[src/rtl/xy_bin_arbiter.sv]
// Shares the single port of the xy_bin edge BRAM between VGA readout (port 0), the SD loader
// (port 1) and the contour tracer (port 2), and returns read data tagged to the originating port.
module xy_bin_arbiter #(
   parameter int unsigned READ_LATENCY = 2,
   parameter int unsigned MAX_WAIT     = 15
) (
   input  logic        clk,
   input  logic        reset,
   input  logic [2:0]  req,
   input  logic [2:0]  we,
   input  logic [18:0] addr0,
   input  logic [18:0] addr1,
   input  logic [18:0] addr2,
   input  logic [2:0]  din1,
   input  logic [2:0]  din2,
   output logic [2:0]  gnt,
   output logic [2:0]  rvalid,
   output logic [2:0]  rdata,
   output logic [18:0] bram_addr,
   output logic [2:0]  bram_din,
   output logic        bram_we,
   output logic        bram_en,
   input  logic [2:0]  bram_dout,
   output logic [15:0] grant_count
);

   localparam logic [7:0] MaxWait = 8'(MAX_WAIT);

   logic                         rr_ptr_q;   // 0: port 1 preferred next
   logic [7:0]                   wait1_q;
   logic [7:0]                   wait2_q;
   logic                         ovr_q;      // previous cycle was a starvation override
   logic [READ_LATENCY:0][2:0]   tag_q;      // one-hot port of each read in flight

   logic       rr_win1;
   logic       rr_win2;
   logic       starve;
   logic [2:0] rd_gnt;
   logic       unused_we0;

   assign unused_we0 = we[0];

   always_comb begin
      rr_win1 = req[1] & (~req[2] | ~rr_ptr_q);
      rr_win2 = req[2] & (~req[1] | rr_ptr_q);
      // Overrides are never back-to-back, so port 0 always gets the cycle after one.
      starve  = ~ovr_q & ((rr_win1 & (wait1_q >= MaxWait)) |
                          (rr_win2 & (wait2_q >= MaxWait)));
      gnt = 3'b000;
      if (!reset) begin
         if (req[0] && !starve) begin
            gnt[0] = 1'b1;
         end else if (rr_win1) begin
            gnt[1] = 1'b1;
         end else if (rr_win2) begin
            gnt[2] = 1'b1;
         end
      end
      rd_gnt = gnt & ~{we[2:1], 1'b0};
   end

   always_ff @(posedge clk) begin
      if (reset) begin
         rr_ptr_q    <= 1'b0;
         wait1_q     <= '0;
         wait2_q     <= '0;
         ovr_q       <= 1'b0;
         tag_q       <= '0;
         rvalid      <= '0;
         rdata       <= '0;
         bram_addr   <= '0;
         bram_din    <= '0;
         bram_we     <= 1'b0;
         bram_en     <= 1'b0;
         grant_count <= '0;
      end else begin
         ovr_q <= starve & req[0];

         if (gnt[1]) begin
            rr_ptr_q <= 1'b1;
         end else if (gnt[2]) begin
            rr_ptr_q <= 1'b0;
         end

         if (req[1] && !gnt[1]) begin
            wait1_q <= (wait1_q == 8'hFF) ? wait1_q : wait1_q + 8'd1;
         end else begin
            wait1_q <= '0;
         end
         if (req[2] && !gnt[2]) begin
            wait2_q <= (wait2_q == 8'hFF) ? wait2_q : wait2_q + 8'd1;
         end else begin
            wait2_q <= '0;
         end

         if (|gnt) begin
            bram_en <= 1'b1;
            bram_we <= (gnt[1] & we[1]) | (gnt[2] & we[2]);
            unique case (1'b1)
               gnt[0]: bram_addr <= addr0;
               gnt[1]: begin
                  bram_addr <= addr1;
                  bram_din  <= din1;
               end
               gnt[2]: begin
                  bram_addr <= addr2;
                  bram_din  <= din2;
               end
               default: bram_addr <= bram_addr;
            endcase
            if (grant_count != 16'hFFFF) begin
               grant_count <= grant_count + 16'd1;
            end
         end else begin
            bram_en <= 1'b0;
            bram_we <= 1'b0;
         end

         tag_q  <= {tag_q[READ_LATENCY-1:0], rd_gnt};
         rvalid <= tag_q[READ_LATENCY];
         if (|tag_q[READ_LATENCY]) begin
            rdata <= bram_dout;
         end
      end
   end

endmodule
[config.mk]
export PLATFORM = ihp-sg13g2
export DESIGN_NAME = xy_bin_arbiter
export DESIGN_NICKNAME = d
export VERILOG_FILES = /design/src/rtl/xy_bin_arbiter.sv
export SDC_FILE = /design/constraint.sdc
export NUM_CORES = 1
export LEC_CHECK = 0
export BUFFER_PORTS_ARGS = -buffer_cell sg13g2_buf_2
export CORE_UTILIZATION = 45
export CTS_CLUSTER_DIAMETER = 100
export CTS_CLUSTER_SIZE = 4
export DETAILED_ROUTE_END_ITERATION = 10
export HOLD_SLACK_MARGIN = 0.12
export PLACE_DENSITY = 0.7
export SLEW_MARGIN = 5
export SYNTH_ARGS = -nofsm -noshare
export SYNTH_HDL_FRONTEND = slang
export SYNTH_SLANG_ARGS = --single-unit
[constraint.sdc]
create_clock -name clk -period 1.7 [get_ports clk]
set_input_delay 0.17 -clock clk [delete_from_list [all_inputs] [get_ports clk]]
set_output_delay 0.17 -clock clk [all_outputs]
set_load 0.02 [all_outputs]
# Word level (Yosys, flattened, before mapping)
# Cells that the tools add are included.
# totals
reg_bits,73
inputBits,74
out_inout_bits,49
elab_cells,70
# classes
n_addsub,3
n_lt_le_gt_ge,2
eq_ne,3
muxes,11
n_bitwise,21
reduce_logical,16
# ops
op,count
19-bit one-hot mux with 3 select lines,1
16-bit by 1-bit adder with 16-bit output (second input constant),1
8-bit by 1-bit adder with 8-bit output (second input constant),2
8-bit == test (second input constant),2
8-bit by 4-bit greater-or-equal comparator with 1-bit output (second input constant),2
16-bit inequality test (second input constant),1
1-bit bitwise AND,8
1-bit two-way mux,7
1-bit inverter,7
3-bit one-hot mux with 2 select lines,1
2-bit AND reduction,3
2-bit OR reduction,3
3-bit OR reduction,2
1-bit OR,4
3-bit bitwise AND,1
1-bit logical AND,3
1-bit logical NOT,3
3-bit two-way mux,1
3-bit inverter,1
3-bit nonzero test,1
2-bit two-way mux,1
2-bit nonzero test,1

# Longest topological paths before layout
# Gate-level depths: netlist (run 1).
# logic_depth
ltp_word,14
depth_mapped,9
depth_no_buf,6

# Worst setup path after synthesis (run 1)
# No wires, ideal clock.
# synth_path
path_kind,reg-to-reg
from,register grant_count[0]
to,register grant_count[14]
setup_ns,0.126
t_arrival_ns,1.102
t_required_ns,1.574
setup_slack_ns,0.473
path_stages_with_launch,7
path_buffers,1
synth_period_minus_slack_ns,1.227
cell_sequence,dfrbpq_1 and4_1 buf_2 nand4_1 nor3_2 and4_1 nor3_1
# synth_via
elab_chain_cells,2
word_cells_on_any_way,3
cone_classes,add/sub: 1; eq/ne: 1; reduce/logical: 1
# synth_lines
item,line_no,text
from (decl),24,output logic [15:0] grant_count
from (signal assigned),112,grant_count <= grant_count + 16'd1;
"parallel branches: the longest is 2 deep, another holds 16-bit by 1-bit adder with 16-bit output",n/a,
# Several ways; the timed one is not identified.
# A chain may end at the register's enable or synchronous reset.

# Final worst setup path (run 1)
# layout_path
from,register wait1_q[0]
to,output port gnt[0]
# layout_via
elab_chain_cells,8
# layout_lines
item,line_no,text
from (decl),30,logic [7:0] wait1_q;
from (signal assigned),86,wait1_q <= (wait1_q == 8'hFF) ? wait1_q : wait1_q + 8'd1;
8-bit by 4-bit greater-or-equal comparator with 1-bit output,47,starve = ~ovr_q & ((rr_win1 & (wait1_q >= MaxWait)) |
1-bit bitwise AND,47,
1-bit OR,47,
1-bit bitwise AND,47,
1-bit logical NOT,51,if (req[0] && !starve) begin
1-bit logical AND,51,
1-bit two-way mux,51,
3-bit two-way mux,50,if (!reset) begin
to (decl),16,"output logic [2:0] gnt,"
# No other way between the ends.

==> flow_summary.ini, run 1 <==
[clocking]
cts_buffer_depth = 2
numCtsBuffers = 17
tritoncts = done
clk_latency_ns = 0.33
cts_root_buffer = buf_4
clock-sinks = 73
clk_pin_slew_ns = 0.03
h-tree-depth = 4

[synth]
ys_top_cells_by_area = dfrbpq_1, a221oi_1, or4_1, nand3_1, nor2_1
synth_warnings = 1
yosysSeqAreaShare_pct = 52.96
yosys_register_bits = 73
synth_area_per_cell_um2 = 17.14
synth.distinct_cells = 30
synth_top_area_share_pct = 52.96
synth_top_area_cell = dfrbpq_1
yosys_most_used_dff = dfrbpq_1
syn_inst = 394
syn-cell-area_um2 = 6753

[sta]
worstMarginPinSlew_ns = 0.4069
whs_ns = 0.1278
period_minus_slack_ns = 1.590
setup_slack_ns = 0.1098
slew_headroom_pct = 83.77
fmax_mhz = 628.8
fin_skew_ns = 0.004272
fin_crit_sh_pct = 93.54
hold_viol_final = 0
setup_viol = 0
drv_fanout = 1
slew_viol_final = 0

[global_routing]
grt.total_usage_pct = 8.722
antenna_found_initial = 0
first_global_vias = 3670
grt_start_max_net_pins = 17
overflow = 0
grt_pass1_wl_um = 24260

[critical_path]
crit_start = wait1_q[0]$_SDFFE_PP0N_
crit_required_ns = 1.53
arrival_ns = 1.42
end_kind = primary output
rr_startpoint = wait1_q[0]$_SDFFE_PP0N_
critPathKind = flop to primary output
startpoint_type = flop
path_max_fanout = 8

[final_layout]
ff_latch_area_um2 = 3576
drive_gt1_share_pct = 22.95
area_growth_pct = 43.52
diodes = 0
design_area_um2 = 9693
fillers = 712
final_util_pct = 65.72
multiInputGateArea_um2 = 2732
finish.net_count = 740

[routing]
firstDrtPassIters = 4
drt_iter0_drc = 221
viasPerCell = 5.511
wl_metal4_um = 798
wl_metal3_um = 6399
wl_metal2_um = 8428
antenna_left = 0
wl_per_cell_um = 23.29
drc = 0
wl_um = 15630
num_vias = 3698

[power]
finalPower_mw = 3.999
leakage_nw = 385.5
ir_drop_uv = 6004
p_per_area_nw_per_um2 = 412.5

[place]
hpwl_um = 11310
placed_cell_area_um2 = 8413
preCtsSetupSlack_ns = 0.1919
port_buffers = 121
gp_congestion = 0.5774

[status]
violations = fanout limit
outcome = finished, violations left

[min_path]
hp-start = addr1[17]
hold_class = primary input to flop

[floorplanning]
die_area_um2 = 24810
die_x_um = 157.5
start_util_pct = 45.79
io_pins = 123
dieHeight_um = 157.5
nWellTaps = 0
row_count = 32
core_area_um2 = 14750

[run]
drv_cap = 0
[sequential cells by signal, summed over array words and instances (netlist names), 3 cells and up]
register,cells
bram_addr,19
rvalid,3
bram_din,3
wait2_q,8
grant_count,16
wait1_q,8
rdata,3
tag_q,9
[Yosys cell counts, drive strengths merged, types with 2 or more instances]
| library cell | n |
|---|---|
| dfrbpq | 73 |
| inv | 43 |
| nor2 | 33 |
| nand3 | 29 |
| buf | 26 |
| a221oi | 22 |
| a22oi | 20 |
| or4 | 19 |
| nor2b | 16 |
| a21oi | 14 |
| nand2 | 12 |
| mux2 | 11 |
| nor3 | 11 |
| o21ai | 11 |
| nand4 | 9 |
| nand2b | 8 |
| a21o | 6 |
| and2 | 6 |
| and4 | 6 |
| xnor2 | 6 |
| nor4 | 4 |
| xor2 | 4 |
| and3 | 2 |
| or2 | 2 |
[cell usage in the layout, fill, tap and decap left out, types with 2 or more instances in the layout]
cell type	netlist	layout
a21o_1	6	4
a21o_2	0	2
a21oi_1	13	13
a221oi_1	22	22
a22oi_1	20	20
and2_1	6	6
and3_1	2	2
and4_1	6	6
buf_1	12	30
buf_2	12	127
buf_4	2	3
buf_8	0	16
dfrbpq_1	73	73
dlygate4sd3_1	0	48
inv_1	41	48
mux2_1	11	11
nand2_1	12	12
nand2b_1	8	8
nand3_1	29	29
nand4_1	9	9
nor2_1	33	33
nor2b_1	16	16
nor3_1	10	10
nor4_1	4	2
nor4_2	0	2
o21ai_1	11	11
or2_1	2	2
or4_1	19	19
tiehi	1	73
xnor2_1	6	6
xor2_1	4	4
[kinds of logic after synthesis]
kind of cell	Yosys count	synth area share, %
AO/OA/AOI/OAI	73	12.51
XOR/XNOR	10	2.150
buffers and inverters	69	6.852
flip-flops	73	52.96
multiplexers	11	2.956
other	1	0.1075
AND/OR/NAND/NOR	157	22.46
[power breakdown]
| part | internal, mW | switching, mW |
|---|---|---|
| clock | 0.721 | 0.468 |
| combinational | 0.196 | 0.187 |
| sequential | 2.40 | 0.0270 |
[worst paths after layout]
path	endpoint	depth (start not counted)	slack, ns
worst min-delay path	bram_addr[17]$_SDFFE_PP0P_	3	0.13
worst min register to register	tag_q[4]$_SDFF_PP0_	1	0.26
worst max-delay path	gnt[0]	7	0.11
worst max register to register	bram_addr[6]$_SDFFE_PP0P_	8	0.23
[worst max-delay path, stage by stage (launching register included)]
cell	delay [ns]
dfrbpq_1	0.22
nand4_1	0.18
buf_1	0.11
a221oi_1	0.14
buf_4	0.16
buf_2	0.12
nor3_1	0.05
buf_2	0.11
[final cells by class]
type                    instances  area share (%)
tie cells                      73           5.466
clock inverters                 7          0.3931
clock buffers                  17           4.043
flip-flops and latches         73           36.90
inverters                      43           2.490
repair buffers                207           22.52
multi-input cells             251           28.19
[metal layers]
metal / track usage (%) / up-vias / share of wire, %
Metal5: 0 / - / 0
Metal4: 0.1477 / 0 / 5.1
Metal3: 12.53 / 137 / 41
Metal2: 23.46 / 1625 / 54
Metal1: - / 1936 / -
[per-stage QoR]
| step | instances | TNS (ns) |
|---|---|---|
| after global routing | 671 | -0.01539 |
| final | 671 | 0 |
| after floorplan | 466 | 0 |
| after detailed placement | 597 | 0 |
| after global placement | 597 | 0 |
| after CTS | 669 | 0 |
[what timing repair did]
action	CTS	global route
resized for setup	2	11
hold buffers	48	0
setup buffers	0	2
pin swaps	0	2
endpoints found under the hold margin	28	0
endpoints found under the setup margin	2	3
Note: power is estimated with default switching activity, not from simulation.
==> run 2, diff against run 1 <==
--- a/config.mk
+++ b/config.mk
@@ -6,12 +6,14 @@
 export NUM_CORES = 1
 export LEC_CHECK = 0
 export BUFFER_PORTS_ARGS = -buffer_cell sg13g2_buf_2
-export CORE_UTILIZATION = 45
+export CELL_PAD_IN_SITES_DETAIL_PLACEMENT = 0
+export CELL_PAD_IN_SITES_GLOBAL_PLACEMENT = 1
+export CORE_UTILIZATION = 41
 export CTS_CLUSTER_DIAMETER = 100
 export CTS_CLUSTER_SIZE = 4
 export DETAILED_ROUTE_END_ITERATION = 10
 export HOLD_SLACK_MARGIN = 0.12
-export PLACE_DENSITY = 0.7
+export PLACE_DENSITY = 0.8
 export SLEW_MARGIN = 5
 export SYNTH_ARGS = -nofsm -noshare
 export SYNTH_HDL_FRONTEND = slang
==> flow_summary.ini, run 2 (synthesized netlist as in run 1, its figures left out) <==
[floorplanning]
nWellTaps = 0
dieHeight_um = 163.3
die_x_um = 163.3
row_count = 33
core_area_um2 = 15930
io_pins = 123
die_area_um2 = 26680
start_util_pct = 42.40

[clocking]
clk_pin_slew_ns = 0.03
h-tree-depth = 4
cts_buffer_depth = 2
tritoncts = done
cts_root_buffer = buf_4
clk_latency_ns = 0.33
clock-sinks = 73
numCtsBuffers = 17

[global_routing]
overflow = 0
first_global_vias = 3633
antenna_found_initial = 0
grt_start_max_net_pins = 17
grt.total_usage_pct = 8.027
grt_pass1_wl_um = 24000

[sta]
whs_ns = 0.1783
fin_crit_sh_pct = 92.79
worstMarginPinSlew_ns = 0.4626
fin_skew_ns = 0.003552
fmax_mhz = 633.9
drv_fanout = 1
fin_tns_setup_ns = 0
hold_viol_final = 0
rsz0062_at_grt = false
slew_viol_final = 0
setup_viol = 0
slew_headroom_pct = 81.55
period_minus_slack_ns = 1.577

[critical_path]
end_kind = primary output
arrival_ns = 1.41
startpoint_type = flop
crit_required_ns = 1.53
critPathKind = flop to primary output
path_max_fanout = 8

[place]
hpwl_um = 11380
gp_congestion = 0.5837
port_buffers = 121

[final_layout]
top_register = bram_addr
ff_latch_area_um2 = 3576
top_regs = bram_addr (19), grant_count (16), tag_q (9)
largest_reg_flops = 19
finish.net_count = 742
diodes = 0
multiInputGateArea_um2 = 2732
fillers = 831
mostFrequentLayoutCell = buf_2
area_growth_pct = 43.95
final_cell_mix = buf_2, dfrbpq_1, tiehi
drive_gt1_share_pct = 22.73

[routing]
antenna_left = 0
wl_um = 15530
drt_iter0_drc = 168
drc = 0
wl_per_cell_um = 23.07
firstDrtPassIters = 4
num_vias = 3550
viasPerCell = 5.275

[status]
outcome = finished, violations left
violations = fanout limit

[run]
drv_cap = 0

[power]
ir_drop_uv = 5294
p_per_area_nw_per_um2 = 410.8
leakage_nw = 450.7

[min_path]
hold_class = primary input to flop
run 2: final timing paths:
kind | startpoint | endpoint | slack [ns] | cells after the start
worst max-delay path | wait1_q[2]$_SDFFE_PP0N_ | gnt[0] | 0.12 | 7
worst min-delay path | reset | bram_din[2]$_SDFFE_PP0P_ | 0.18 | 4
worst max register to register | wait1_q[2]$_SDFFE_PP0N_ | bram_addr[9]$_SDFFE_PP0P_ | 0.14 | 7
worst min register to register | tag_q[4]$_SDFF_PP0_ | tag_q[7]$_SDFF_PP0_ | 0.26 | 1
run 2: layer usage:
layer / GRT usage (%) / wire length (um) / share of wire, %
Metal2: 20.37 / 8310 / 54
Metal4: 0.01717 / 296 / 1.9
Metal3: 12.56 / 6918 / 45
Metal5: 0 / 0 / 0
run 2: repair_timing:
action / CTS / global route
resized for setup: 4 / 9
hold buffers: 50 / 0
setup buffers: 0 / 2
cloned: 0 / 0
endpoints found under the setup margin: 2 / 5
hold endpoints to repair: 28 / 0
pin swaps: 1 / 2
run 2: final cells by class:
type,count,share of cell area (%)
sequential,73,36.79
timing repair buffer,209,22.71
clock inverter,7,0.3919
tie,73,5.450
inverter,43,2.520
multi-input combinational,251,28.11
clock buffer,17,4.031
run 2: where the power goes:
part | switching (mW) | internal [mW] | total [mW]
Clock | 0.462 | 0.720 | 1.18
Sequential | 0.0264 | 2.40 | 2.43
Combinational | 0.187 | 0.198 | 0.385
run 2: critical path: stages, from the launching register on:
cell and delay, ns:
dfrbpq_1 0.22, nand4_1 0.16, buf_1 0.10, a221oi_1 0.13, buf_2 0.17, buf_2 0.14
nor3_1 0.05, buf_2 0.11
run 2: metrics by stage:
step / util (%) / worst slack [ns] / power (mW) / cells / area, um2
finish: 61.04 / 0.1226 / 3.994 / 673 / 9722
global route: 61.04 / 0.006516 / 4.135 / 673 / 9722
CTS: 60.74 / 0.009879 / 4.021 / 671 / 9674
detailed placement: 52.81 / 0.1747 / 2.758 / 597 / 8412
global placement: 52.81 / 0.2073 / 2.752 / 597 / 8412
floorplan: - / 0.4725 / 2.612 / 466 / 7276
==> run 3, diff against run 2 <==
--- a/config.mk
+++ b/config.mk
@@ -5,10 +5,11 @@
 export SDC_FILE = /design/constraint.sdc
 export NUM_CORES = 1
 export LEC_CHECK = 0
+export ABC_AREA = 1
 export BUFFER_PORTS_ARGS = -buffer_cell sg13g2_buf_2
 export CELL_PAD_IN_SITES_DETAIL_PLACEMENT = 0
 export CELL_PAD_IN_SITES_GLOBAL_PLACEMENT = 1
-export CORE_UTILIZATION = 41
+export CORE_UTILIZATION = 40
 export CTS_CLUSTER_DIAMETER = 100
 export CTS_CLUSTER_SIZE = 4
 export DETAILED_ROUTE_END_ITERATION = 10
==> flow_summary.ini, run 3 <==
[final_layout]
largest_reg_flops = 19
mostFrequentLayoutCell = buf_2
top_register = bram_addr
ff_latch_area_um2 = 3587
final_cell_mix = buf_2, tiehi, dlygate4sd3_1
top_regs = bram_addr (19), grant_count (16), tag_q (9)
area_growth_pct = 59.69
diodes = 0
multiInputGateArea_um2 = 2464
final_util_pct = 65.32
drive_gt1_share_pct = 25.10
fillers = 786
stdcell_count = 725
design_area_um2 = 10290
finish.net_count = 794

[floorplanning]
dieHeight_um = 161.9
core_area_um2 = 15750
io_pins = 123
row_count = 33
start_util_pct = 40.90
nWellTaps = 0
die_x_um = 161.9
die_area_um2 = 26210

[sta]
fin_tns_setup_ns = 0
drv_fanout = 1
slew_viol_final = 0
fin_crit_sh_pct = 98.11
setup_viol = 0
fmax_mhz = 599.6
slew_headroom_pct = 91.22
worstMarginPinSlew_ns = 0.2201
fin_skew_ns = 0.003358
hold_viol_final = 0
period_minus_slack_ns = 1.668
rsz0062_at_grt = true

[clocking]
numCtsBuffers = 17
tritoncts = done
clock-sinks = 73
cts_root_buffer = buf_4
clk_latency_ns = 0.33
h-tree-depth = 4
cts_buffer_depth = 2
clk_pin_slew_ns = 0.04

[synth]
yosys_register_bits = 73
yosysMostFrequentCell = dfrbpq_1
synth-simple-area-share_pct = 18.06
synthMuxAreaShare_pct = 0
synth_top_area_share_pct = 55.53
syn-cell-area_um2 = 6441
synth_area_per_cell_um2 = 16.10
yosys_most_used_dff = dfrbpq_1
ys_top_cells_by_area = dfrbpq_1, o21ai_1, a21oi_1, nor2_1, nand3_1
yosysSeqAreaShare_pct = 55.53
synth_top_area_cell = dfrbpq_1
synth_warnings = 1
synth_compound_area_share_pct = 16.16
synthXorXnorAreaFrac_pct = 3.606
synthTopCellsByCount = dfrbpq_1, o21ai_1, a21oi_1, nor2_1, inv_1
synth_comb_area_leader = simple AND/OR/NAND/NOR gates
synth.distinct_cells = 22
syn_inst = 400

[power]
finalPower_mw = 4.170
p_per_area_nw_per_um2 = 405.5
ir_drop_uv = 9374
leakage_nw = 422.3

[global_routing]
antenna_found_initial = 0
overflow = 0
grt_pass1_wl_um = 23700
grt.total_usage_pct = 8.030
grt_start_max_net_pins = 17
first_global_vias = 3611

[routing]
firstDrtPassIters = 4
antenna_left = 0
viasPerCell = 5.004
num_vias = 3628
drc = 0
wl_um = 16100
drt_iter0_drc = 149
wl_per_cell_um = 22.20

[critical_path]
path_max_fanout = 4
crit_top_cell = nand3_1
arrival_ns = 1.50
path_cells = nand3_1 -> nor2b_2 -> nor2_2 -> nand3_1 -> nand2_1 -> nand2_1 -> nand2b_1 -> buf_1 -> nand3_1 -> buf_8 -> buf_16 -> inv_8 -> buf_8
cpPeakStageDelay_ns = 0.19
crit_start = wait2_q[2]$_SDFFE_PP0N_
rr_startpoint = wait2_q[2]$_SDFFE_PP0N_
critPathKind = flop to primary output
startpoint_type = flop
crit_path_top_delay_cell = dfrbpq_2
crit_required_ns = 1.53
end_kind = primary output

[place]
port_buffers = 121
hpwl_um = 10990
gp_congestion = 0.5209
placed_cell_area_um2 = 8254
placed_cells = 610

[min_path]
hold_class = primary input to flop
hp-start = reset

[status]
violations = fanout limit
outcome = finished, violations left

[run]
drv_cap = 0
[run 3: cell types whose count changed after synthesis, moves of 7 or more]
cell      delta
mux2_1      -11
a21oi_1     +31
nor2_1       +7
o21ai_1     +37
or4_1       -19
a221oi_1    -22
buf_2       -12
xnor2_1      +9
buf_1        +7
nand2_1     +21
[run 3: critical path, delay by kind of cell, from the launching register on]
family / cells / cell delay [ns]
buffers and inverters: 5 / 0.37
DFF: 1 / 0.19
and+or+nand+nor: 8 / 0.61
[run 3: metrics by stage]
step	setup WS (ns)	hold WS [ns]
detailed placement	-0.02143	0.2492
global placement	0.08567	0.2473
CTS	-0.03497	0.1669
global route	-0.08809	0.1897
floorplan	0.02109	0.2259
finish	0.03209	0.1909
[run 3: kinds of logic after synthesis]
logic type      after synthesis
simple gates                139
compound gates              111
xor+xnor                     16
other cells                   1
flops                        73
buf+inv                      60
[run 3: where the power goes]
part	switching, mW	internal [mW]
logic	0.245	0.275
registers	0.0302	2.42
clock network	0.476	0.721
[run 3: cell type report]
cell class	count	area share (%)
flip-flops and latches	73	34.87
repair buffers	253	29.60
multi-input cells	266	23.95
tie cells	73	5.151
clock buffers	17	3.810
inverters	36	2.240
clock inverters	7	0.3704
[run 3: worst paths after layout]
kind                                             endpoint  slack (ns)  cells after the start
worst max-delay path                               gnt[0]        0.03                     13
worst max register to register  bram_addr[6]$_SDFFE_PP0P_        0.08                     13
worst min-delay path                  tag_q[8]$_SDFF_PP0_        0.19                      3
worst min register to register        tag_q[8]$_SDFF_PP0_        0.26                      1
[run 3: repair_timing]
item	in CTS	in global routing
pin swaps	0	11
setup endpoints to repair	10	28
resized for setup	12	36
hold buffers	70	0
hold endpoints to repair	30	0
setup buffers	1	20
[run 3: routing by layer]
layer / vias to the layer above / track usage (%) / routed length [um] / part of all wire [%]
Metal5: - / 0 / 0 / 0
Metal4: 0 / 0.2076 / 485 / 3.0
Metal3: 83 / 11.69 / 6348 / 39
Metal2: 1572 / 21.37 / 9265 / 58
Metal1: 1973 / - / - / -
